**src/rtl/exe_defs.sv**
```systemverilog
// Shared encodings for the execute stage: ALU/MD opcodes, divider states,
// forwarding selects and bundle field offsets.
package exe_defs;

  typedef enum logic [3:0] {
    ALU_ADD  = 4'd0,
    ALU_SUB  = 4'd1,
    ALU_AND  = 4'd2,
    ALU_OR   = 4'd3,
    ALU_XOR  = 4'd4,
    ALU_NOR  = 4'd5,
    ALU_SLT  = 4'd6,
    ALU_SLTU = 4'd7,
    ALU_SLL  = 4'd8,
    ALU_SRL  = 4'd9,
    ALU_SRA  = 4'd10,
    ALU_LUI  = 4'd11
  } alu_op_e;

  typedef enum logic [3:0] {
    MD_NONE  = 4'd0,
    MD_MULT  = 4'd1,
    MD_MULTU = 4'd2,
    MD_DIV   = 4'd3,
    MD_DIVU  = 4'd4,
    MD_MFHI  = 4'd5,
    MD_MFLO  = 4'd6,
    MD_MTHI  = 4'd7,
    MD_MTLO  = 4'd8
  } md_op_e;

  typedef enum logic [1:0] {
    DIV_IDLE = 2'd0,
    DIV_RUN  = 2'd1,
    DIV_DONE = 2'd2
  } div_state_e;

  // Forwarding select codes; 0 and 3 both keep the latched operand.
  localparam logic [1:0] FWD_MEM = 2'd1;
  localparam logic [1:0] FWD_WB  = 2'd2;

  // exe_in field offsets (each field is 32 bits wide).
  localparam int IN_IR_LSB  = 128;
  localparam int IN_PC4_LSB = 96;
  localparam int IN_RS_LSB  = 64;
  localparam int IN_RT_LSB  = 32;
  localparam int IN_EXT_LSB = 0;

  // exe_out field offsets.
  localparam int OUT_IR_LSB  = 96;
  localparam int OUT_PC4_LSB = 64;
  localparam int OUT_AO_LSB  = 32;
  localparam int OUT_RT_LSB  = 0;

endpackage

```
**src/rtl/seq_divider.sv**
```systemverilog
// Restoring divider, one quotient bit per cycle. Works on magnitudes and
// applies MIPS sign rules when presenting the result in DONE.
module seq_divider
  import exe_defs::*;
#(
  parameter int DIV_ITERS = 32
) (
  input  logic        clk,
  input  logic        reset,
  input  logic        start,
  input  logic        signed_op,
  input  logic [31:0] a,
  input  logic [31:0] b,
  input  logic        cancel,
  output logic        busy,
  output logic        done,
  output logic [31:0] quot,
  output logic [31:0] rem
);

  localparam int CW = $clog2(DIV_ITERS);
  localparam logic [CW-1:0] LAST = CW'(DIV_ITERS - 1);

  div_state_e  state_q, state_d;
  logic [CW-1:0] cnt_q;
  logic [31:0] rem_q, quot_q, dsr_q;
  logic        q_neg_q, r_neg_q, b_zero_q;
  logic [32:0] r_sh, diff;
  logic [31:0] a_mag, b_mag;

  assign a_mag = (signed_op && a[31]) ? -a : a;
  assign b_mag = (signed_op && b[31]) ? -b : b;

  // One restoring step: shift in the next dividend bit and trial-subtract.
  assign r_sh = {rem_q, quot_q[31]};
  assign diff = r_sh - {1'b0, dsr_q};

  // Next-state logic for IDLE -> RUN -> DONE -> IDLE.
  // NOTE: every always_comb assigns its outputs a default first so no path leaves them unassigned and no latch is inferred.
  always_comb begin
    state_d = state_q;
    unique case (state_q)
      DIV_IDLE: if (start && !cancel) state_d = DIV_RUN;
      DIV_RUN: begin
        if (cancel)              state_d = DIV_IDLE;
        else if (cnt_q == LAST)  state_d = DIV_DONE;
      end
      DIV_DONE: if (cancel) state_d = DIV_IDLE;
      default:  state_d = DIV_IDLE;
    endcase
  end

  // State register plus operand load on start and one step per RUN cycle.
  // NOTE: clocked state uses non-blocking assignments so every register samples pre-edge values.
  always_ff @(posedge clk) begin
    if (reset) begin
      state_q  <= DIV_IDLE;
      cnt_q    <= '0;
      rem_q    <= '0;
      quot_q   <= '0;
      dsr_q    <= '0;
      q_neg_q  <= 1'b0;
      r_neg_q  <= 1'b0;
      b_zero_q <= 1'b0;
    end else begin
      state_q <= state_d;
      if (state_q == DIV_IDLE && start && !cancel) begin
        cnt_q    <= '0;
        rem_q    <= '0;
        quot_q   <= a_mag;
        dsr_q    <= b_mag;
        q_neg_q  <= signed_op & (a[31] ^ b[31]);
        r_neg_q  <= signed_op & a[31];
        b_zero_q <= (b == 32'd0);
      end else if (state_q == DIV_RUN) begin
        cnt_q  <= cnt_q + 1'b1;
        rem_q  <= diff[32] ? r_sh[31:0] : diff[31:0];
        quot_q <= {quot_q[30:0], ~diff[32]};
      end
    end
  end

  // With a zero divisor the remainder path already reproduces the dividend;
  // only the quotient needs forcing to all ones.
  assign quot = b_zero_q ? 32'hFFFF_FFFF : (q_neg_q ? -quot_q : quot_q);
  assign rem  = r_neg_q ? -rem_q : rem_q;
  assign busy = (state_q != DIV_IDLE);
  assign done = (state_q == DIV_DONE);

endmodule

```
**src/rtl/exe_stage.sv**
```systemverilog
// MIPS32 execute stage: operand forwarding, ALU, HI/LO with single-cycle
// multiply and sequential divide, valid/allow_in/over handshake.
module exe_stage
  import exe_defs::*;
#(
  parameter int DIV_ITERS = 32
) (
  input  logic         clk,
  input  logic         reset,
  input  logic         cancel,
  input  logic         id_over,
  input  logic         mem_allow_in,
  output logic         exe_allow_in,
  output logic         exe_over,
  input  logic [159:0] exe_in,
  input  logic [10:0]  exe_control,
  input  logic [3:0]   forward_e,
  input  logic [31:0]  ao_m,
  input  logic [31:0]  rf_wdata_w,
  output logic [127:0] exe_out,
  output logic [31:0]  pc4_e,
  output logic         md_busy
);

  logic         valid_q;
  logic [159:0] in_q;
  logic [10:0]  ctl_q;
  logic [31:0]  hi_q, lo_q;

  logic [31:0] ir, pc4, rs_q, rt_q, ext;
  logic [31:0] rs_fwd, rt_fwd, opb, alu_res, ao;
  logic [4:0]  shamt;
  alu_op_e     alu_op;
  md_op_e      md_op;
  logic        is_div, load, leave;
  logic        div_done, div_busy;
  logic [31:0] div_quot, div_rem;
  logic        mul_signed;
  logic [63:0] prod;

  assign ir   = in_q[IN_IR_LSB  +: 32];
  assign pc4  = in_q[IN_PC4_LSB +: 32];
  assign rs_q = in_q[IN_RS_LSB  +: 32];
  assign rt_q = in_q[IN_RT_LSB  +: 32];
  assign ext  = in_q[IN_EXT_LSB +: 32];

  assign alu_op = alu_op_e'(ctl_q[10:7]);
  assign md_op  = md_op_e'(ctl_q[3:0]);
  assign is_div = (md_op == MD_DIV) || (md_op == MD_DIVU);

  // Divides finish only once the divider reaches DONE; everything else is single-cycle.
  assign exe_over     = valid_q & (~is_div | div_done);
  assign leave        = exe_over & mem_allow_in;
  assign exe_allow_in = ~valid_q | leave;
  assign load         = exe_allow_in & id_over;

  // Stage valid and latched bundle; cancel beats a simultaneous load.
  always_ff @(posedge clk) begin
    if (reset) begin
      valid_q <= 1'b0;
      in_q    <= '0;
      ctl_q   <= '0;
    end else if (cancel) begin
      valid_q <= 1'b0;
    end else if (load) begin
      valid_q <= 1'b1;
      in_q    <= exe_in;
      ctl_q   <= exe_control;
    end else if (leave) begin
      valid_q <= 1'b0;
    end
  end

  // Late forwarding onto RS/RT, re-evaluated every cycle including stalls.
  always_comb begin
    rs_fwd = rs_q;
    rt_fwd = rt_q;
    case (forward_e[3:2])
      FWD_MEM: rs_fwd = ao_m;
      FWD_WB:  rs_fwd = rf_wdata_w;
      default: rs_fwd = rs_q;
    endcase
    case (forward_e[1:0])
      FWD_MEM: rt_fwd = ao_m;
      FWD_WB:  rt_fwd = rf_wdata_w;
      default: rt_fwd = rt_q;
    endcase
  end

  assign opb   = ctl_q[6] ? ext : rt_fwd;
  assign shamt = ctl_q[5] ? rs_fwd[4:0] : ir[10:6];

  // ALU on forwarded operands; undefined opcodes produce zero.
  always_comb begin
    alu_res = '0;
    case (alu_op)
      ALU_ADD:  alu_res = rs_fwd + opb;
      ALU_SUB:  alu_res = rs_fwd - opb;
      ALU_AND:  alu_res = rs_fwd & opb;
      ALU_OR:   alu_res = rs_fwd | opb;
      ALU_XOR:  alu_res = rs_fwd ^ opb;
      ALU_NOR:  alu_res = ~(rs_fwd | opb);
      ALU_SLT:  alu_res = {31'd0, $signed(rs_fwd) < $signed(opb)};
      ALU_SLTU: alu_res = {31'd0, rs_fwd < opb};
      ALU_SLL:  alu_res = opb << shamt;
      ALU_SRL:  alu_res = opb >> shamt;
      ALU_SRA:  alu_res = 32'($signed(opb) >>> shamt);
      ALU_LUI:  alu_res = opb << 16;
      default:  alu_res = '0;
    endcase
  end

  // Result select: link address, then HI/LO moves, then the ALU.
  always_comb begin
    ao = alu_res;
    if (ctl_q[4])               ao = pc4;
    else if (md_op == MD_MFHI)  ao = hi_q;
    else if (md_op == MD_MFLO)  ao = lo_q;
  end

  // One 64-bit multiplier serves both MULT and MULTU via conditional sign extension.
  assign mul_signed = (md_op == MD_MULT);
  assign prod = {{32{mul_signed & rs_fwd[31]}}, rs_fwd} * {{32{mul_signed & rt_fwd[31]}}, rt_fwd};

  // The divider returns to IDLE when its result leaves or the stage is flushed.
  seq_divider #(.DIV_ITERS(DIV_ITERS)) u_div (
    .clk       (clk),
    .reset     (reset),
    .start     (valid_q & is_div & ~cancel),
    .signed_op (md_op == MD_DIV),
    .a         (rs_fwd),
    .b         (rt_fwd),
    .cancel    (cancel | leave),
    .busy      (div_busy),
    .done      (div_done),
    .quot      (div_quot),
    .rem       (div_rem)
  );

  // HI/LO commit only when the instruction actually leaves the stage.
  always_ff @(posedge clk) begin
    if (reset) begin
      hi_q <= '0;
      lo_q <= '0;
    end else if (leave && !cancel) begin
      case (md_op)
        MD_MULT, MD_MULTU: {hi_q, lo_q} <= prod;
        MD_DIV, MD_DIVU: begin
          lo_q <= div_quot;
          hi_q <= div_rem;
        end
        MD_MTHI: hi_q <= rs_fwd;
        MD_MTLO: lo_q <= rs_fwd;
        default: ;
      endcase
    end
  end

  assign exe_out = {ir, pc4, ao, rt_fwd};
  assign pc4_e   = pc4;
  assign md_busy = div_busy;

endmodule

```
**config.mk**
```make
export PLATFORM = asap7
export DESIGN_NAME = exe_stage
export DESIGN_NICKNAME = d
export VERILOG_FILES = /design/src/rtl/exe_defs.sv /design/src/rtl/seq_divider.sv /design/src/rtl/exe_stage.sv
export SDC_FILE = /design/constraint.sdc
export NUM_CORES = 2
export LEC_CHECK = 0
export BUFFER_PORTS_ARGS = -buffer_cell BUFx2_ASAP7_75t_R
export CORE_UTILIZATION = 64
export CORNER = BC
export CTS_CLUSTER_DIAMETER = 50
export DETAILED_ROUTE_END_ITERATION = 10
export GPL_TIMING_DRIVEN = 0
export MAX_ROUTING_LAYER = M5
export PLACE_DENSITY = 0.87
export SYNTH_ARGS = -nofsm -noshare
export SYNTH_HDL_FRONTEND = slang
export SYNTH_HIERARCHICAL = 1
export SYNTH_MINIMUM_KEEP_SIZE = 0
export SYNTH_SLANG_ARGS = --single-unit
```
**constraint.sdc**
```tcl
# times in ps, capacitances in fF
create_clock -name clk -period 1155 [get_ports clk]
set_input_delay 0 -clock clk [delete_from_list [all_inputs] [get_ports clk]]
set_output_delay 0 -clock clk [all_outputs]
set_load 0.5 [all_outputs]
```
* Word level (Yosys, flattened, before mapping)
Cells that the tools add are included.
** Storage, ports and cells
- Register bits after elaboration :: 342
- Input port bits :: 244
- Output and inout port bits :: 163
- Word-level logic and storage cells :: 127
** Cells by class
- Add/sub/neg operators :: 8
- $mul :: 1
- Magnitude comparators :: 2
- Equality and inequality tests :: 29
- Shift operators :: 3
- Muxes and demuxes :: 25
- Bitwise gates (word level) :: 21
- Reduce and logical (&&, ||, !) cells :: 25
** Operator list (count)
- 32-bit two-way mux :: 12
- 32-bit case mux with 12 select lines :: 1
- 32-bit case mux with 3 select lines :: 2
- 32-bit negation :: 4
- 32-bit case mux with 2 select lines :: 2
- 32-bit less-than comparator :: 2
- 33-bit by 33-bit multiplier with 64-bit output :: 1
- 33-bit by 32-bit subtractor with 33-bit output :: 1
- 32-bit adder :: 1
- 32-bit bitwise AND :: 1
- 4-bit by 3-bit == test with 1-bit output (second input constant) :: 8
- 32-bit logical NOT :: 1
- 32-bit NOT :: 1
- 32-bit OR :: 1
- 32-bit by 5-bit left shift with 32-bit output :: 1
- 32-bit by 5-bit right shift with 32-bit output :: 1
- 32-bit by 5-bit >>> shifter with 32-bit output :: 1
- 32-bit subtractor :: 1
- 32-bit XOR :: 1
- 4-bit == test (second input constant) :: 5
- 4-bit by 2-bit == test with 1-bit output (second input constant) :: 4
- 1-bit bitwise AND :: 9
- 4-bit by 1-bit == test with 1-bit output (second input constant) :: 2
- 2-bit two-way mux :: 4
- other kinds (22) :: 47

* Longest topological paths before layout
- Depth in word-level cells :: 11
- Depth in mapped cells :: 45
- Mapped depth without buffers :: 40

* Cells and area by module
The synthesis kept the hierarchy.
** By module, submodules not included
- exe_stage :: instances 1, cells an instance 8079, area an instance 868.049 µm², seq. area each 68.818 µm²
- seq_divider :: instances 1, cells an instance 1261, area an instance 150.874 µm², seq. area each 30.910 µm²

* Worst setup path after synthesis
OpenSTA, ideal clock, no wires.
- Path type :: input to register
- From :: input port forward_e[3]
- To :: register hi_q[30]
- Setup time :: 15.3 ps
- Arrival :: 1019.3 ps
- Data required time :: 1139.7 ps
- Path slack :: 120.4 ps
- Cell stages on the path :: 40
- Path buffers :: 7
- Cells stage by stage :: XOR2x1 > BUFx3 > BUFx2 > NOR2x1 > AO221x1 > BUFx2 > BUFx2 > BUFx2 > BUFx2 > BUFx2 > AND2x2 > FAx1 > XNOR2x2 > XOR2x2 > FAx1 > OR3x1 > AND2x2 > XOR2x2 > (+4 left out) > OAI22x1 > FAx1 > MAJx2 > OA211x2 > OR3x1 > AO32x1 > OAI21x1 > NAND2x1 > AO21x1 > OA21x2 > OA21x2 > OA31x2 > OA21x2 > OA21x2 > OR4x1 > OA211x2 > XNOR2x2 > AO22x1
** Between the ends
- Elaborated cells on any way between the ends :: 6
- Classes of those cells :: mul (1); eq/ne (2); mux (2); bitwise (1)
** RTL lines
- start: declaration :: line exe_stage.sv:17 : input logic [3:0] forward_e,
- 2-bit == test or 2-bit by 1-bit == test with 1-bit output (tied branches) :: line exe_stage.sv:78 : case (forward_e[3:2])
- 32-bit case mux with 2 select lines (*) :: line exe_stage.sv:78
- net rs_fwd[2] :: line exe_stage.sv:31 : logic [31:0] rs_fwd, rt_fwd, opb, alu_res, ao;
- 33-bit by 33-bit multiplier with 64-bit output (*) :: line exe_stage.sv:123 : assign prod = {{32{mul_signed & rs_fwd[31]}}, rs_fwd} * {{32{mul_signed & rt_fwd[31]}}, rt_fwd};
- 32-bit case mux with 3 select lines (*) :: line exe_stage.sv:146 : case (md_op)
- end signal: assignment :: line exe_stage.sv:147 : MD_MULT, MD_MULTU: {hi_q, lo_q} <= prod;
- end signal: assignment :: line exe_stage.sv:150 : hi_q <= div_rem;
- end signal: assignment :: line exe_stage.sv:152 : MD_MTHI: hi_q <= rs_fwd;
- end: declaration :: line exe_stage.sv:28 : logic [31:0] hi_q, lo_q;
Mark *: on every way through the listed nets, which the timed path passes. The rest lies on a longest branch.
A chain may end at the register's enable or synchronous reset.

* Final worst setup path
- From :: register in_q[66]
- To :: register hi_q[30]
** Between the ends
- Cells in the longest elaborated chain, start to end :: 3
** RTL lines
- start: declaration :: line exe_stage.sv:26 : logic [159:0] in_q;
- start signal: assignment :: line exe_stage.sv:67 : in_q <= exe_in;
- 32-bit case mux with 2 select lines :: line exe_stage.sv:78
- 33-bit by 33-bit multiplier with 64-bit output :: line exe_stage.sv:123
- 32-bit case mux with 3 select lines :: line exe_stage.sv:146
No other way between the ends.

==> results.py <==
metrics = {
    "global_route": {
        "grt_util_m3": 0.532,
        "overflow": 0,
        "grt_pass1_wl_um": 56200,
        "grt_use_total": 0.345,
        "grt_use_m2": 0.492,
        "grt_most_used_layer": "M3",
        "grt_max_degree": 25,
        "m4_usage": 0.159,
        "grt_pass1_vias": 88800,
    },
    "floorplanning": {
        "die_h_um": 41.9,
        "dieArea_um2": 1760,
        "start_util": 0.644,
        "rows": 147,
        "die_x_um": 41.9,
        "core_um2": 1580,
        "pin_count": 407,
    },
    "worst_setup_path": {
        "cp.arrival_ps": 1246,
        "path_max_fanout": 10,
        "cp-end-kind": "flop",
        "max_stage_delay_ps": 48,
        "r2r_slack_ps": -25,
        "crit_type": "reg -> reg",
        "timing.rr.end": "hi_q[30]",
        "rr_worst_depth": 42,
        "required_ps": 1221,
        "slowest_stage": "DFFHQNx1",
        "cpMostUsedCell": "OA21x2",
        "timing.rr.start": "in_q[66]",
        "cp-start-kind": "flop",
    },
    "route": {
        "vias": 99500,
        "drcViolationCount": 1,
        "drtPass1Iterations": 11,
        "wl_per_cell_um": 3.60,
        "drt_iter0_markers": 4126,
        "wl_um": 40400,
        "ant_nets": 0,
        "viasPerCell": 8.87,
    },
    "yosys": {
        "async_reset_ff_frac": 0,
        "synth-compound-area-share": 0.185,
        "synth_nets": 10600,
        "ys_top_cells_by_area": "FAx1 20%, DFFHQNx1 9.8%, AND2x2 8.6%",
        "yosys-top-cells-count": "1885 x INVx1, 1023 x FAx1, 1000 x AND2x2",
        "synth_top_area_share": 0.205,
        "ys_seq_area_frac": 0.0979,
        "synth_ff_type": "DFFHQNx1",
        "synth.ff_latch_count": 342,
        "yosysMostFrequentCell": "INVx1",
        "ys_warn_count": 33,
        "netlist_instances": 9340,
        "yosysTopAreaCell": "FAx1",
        "synth_xor_area_frac": 0.101,
        "synthAdderAreaFrac": 0.232,
        "synthDistinctLibCells": 47,
        "synth_simple_gate_area_share": 0.252,
        "synth_area_um2": 1020,
        "syn_avg_cell_area_um2": 0.109,
        "synth_comb_area_leader": "simple AND/OR/NAND/NOR gates",
    },
    "clock_network": {
        "cts_tree": "done",
        "cts_buffer_depth": 3,
        "clkTransAtPathRegs_ps": 17,
        "cts-htree-levels": 1,
        "cts_resized": 0,
        "clock_sinks": 342,
        "cts_made_buffers": 21,
        "clkLatencyLatePin_ps": 84,
        "clockRootBuffer": "BUFx8",
    },
    "place": {
        "dp_cells": 10100,
        "pre_cts_ws_ps": -81.1,
        "port_buffers": 406,
        "hpwl_um": 29500,
        "gp_congestion": 0.883,
    },
    "timing": {
        "slew_violations": 0,
        "setup-violations-final": 3,
        "max_freq_mhz": 847,
        "period_share": 1.02,
        "worst_slew_pin_slew_ps": 213,
        "relSlewSlack": 0.336,
        "fin_skew_ps": 13.9,
        "hold_viol": 0,
        "layout_min_cycle_time_ps": 1180,
        "layout_setup_ws_ps": -25.2,
    },
    "layout": {
        "final_cells": 11200,
        "diodes": 0,
        "post-route-util": 0.724,
        "syn2layout_area_growth_pct": 12.4,
        "num-nets-final": 12100,
        "drive_gt1_frac": 0.455,
    },
    "pwr": {
        "powerDensity_nw_per_um2": 10600,
        "p_total_uw": 12200,
        "p_leak_uw": 0.852,
        "ir_drop_v": 0.0250,
    },
    "min_path": {
        "hp-start": "id_over",
        "min_path_type": "in -> reg",
        "hold_end": "valid_q",
        "worstHoldPathCells": 7,
    },
    "job": {
        "drv_cap": 0,
    },
    "outcome": {
        "status": "finished, violations left",
        "violations": "DRC, setup timing",
    },
}
==> stage by stage <==
stage	TNS, ps	hold slack [ps]	area (um^2)
global placement	-277	22.5	1060
floorplan	0	7.40	1020
detailed placement	-415	22.6	1060
CTS	0	0.0830	1140
global route	-6.10	4.05	1150
finish	-36.1	4.31	1150
==> where the power goes <==
part / switching, uW / internal [uW]
Clock: 190 / 191
Sequential: 18.6 / 470
Combinational: 6580 / 4720
Total: 6790 / 5380
==> cells by family after synthesis <==
kind of cell	after synthesis
XOR/XNOR	643
AO/OA/AOI/OAI	1639
buffers and inverters	2599
AND/OR/NAND/NOR	2883
adder cells (fa/ha/maj)	1234
flip-flops	342
==> how the worst max path moves through the flow <==
stage / startpoint / endpoint / slack, ps
global placement: forward_e[2] / hi_q[30] / -67
CTS: in_q[66] / hi_q[30] / 25
floorplan: forward_e[3] / hi_q[30] / 120
global route: in_q[66] / hi_q[30] / -6
detailed placement: forward_e[3] / hi_q[30] / -81
finish: in_q[66] / hi_q[30] / -25
==> placed cells by master (no fill, tap or decap), types with 163 or more instances in the layout <==
cell type,synthesis,layout
AND3x1,199,199
AO21x1,444,444
XNOR2x2,454,454
XOR2x2,184,184
MAJx2,211,211
NOR2x1,256,256
AND2x2,1000,1000
DFFHQNx1,342,342
BUFx2,702,2156
OA21x2,233,233
NAND2x1,857,857
OR3x1,243,243
INVx1,1885,1885
OA211x2,419,419
OR2x2,163,163
FAx1,1023,1023
==> per-layer routing <==
| metal | routed length (um) | share of wire | vias up |
|---|---|---|---|
| M1 | - | - | 30100 |
| M2 | 8380 | 0.21 | 50700 |
| M3 | 18300 | 0.45 | 14700 |
| M4 | 9700 | 0.24 | 3985 |
| M5 | 3970 | 0.098 | 0 |
| M6 | 0 | 0 | 0 |
| M7 | 0 | 0 | - |
==> worst max-delay path: cells and delay by family (launching register included) <==
family	cells	cell delay, ps
compound gates	18	425
xor+xnor	3	82
fa+ha+maj	6	196
buf+inv	8	225
flops	1	48
simple gates	7	145
==> repair_timing <==
action | CTS | global route
hold buffers | 1046 | 0
endpoints found under the setup margin | 5 | 3
gates cloned | 0 | 0
pin swaps | 2 | 9
endpoints found under the hold margin | 221 | 0
setup buffers | 3 | 14
==> registers in the layout, summed over array words and instances (netlist names) <==
signal	cells
u_div/r_neg_q	1
u_div/cnt_q	5
ctl_q	11
u_div/b_zero_q	1
in_q	160
u_div/rem_q	32
u_div/state_q	2
valid_q	1
hi_q	32
u_div/q_neg_q	1
u_div/dsr_q	32
lo_q	32
u_div/quot_q	32
==> layout make-up <==
type | count | area (um^2)
buffer | 711 | 52.1
clock buffer | 29 | 7.58
clock inverter | 7 | 1.09
fill | 6664 | 436
inverter | 1888 | 82.6
multi-input combinational | 6399 | 784
sequential | 342 | 99.7
tap | 368 | 10.7
timing repair buffer | 1469 | 107
(Power assumes the default switching activity.)
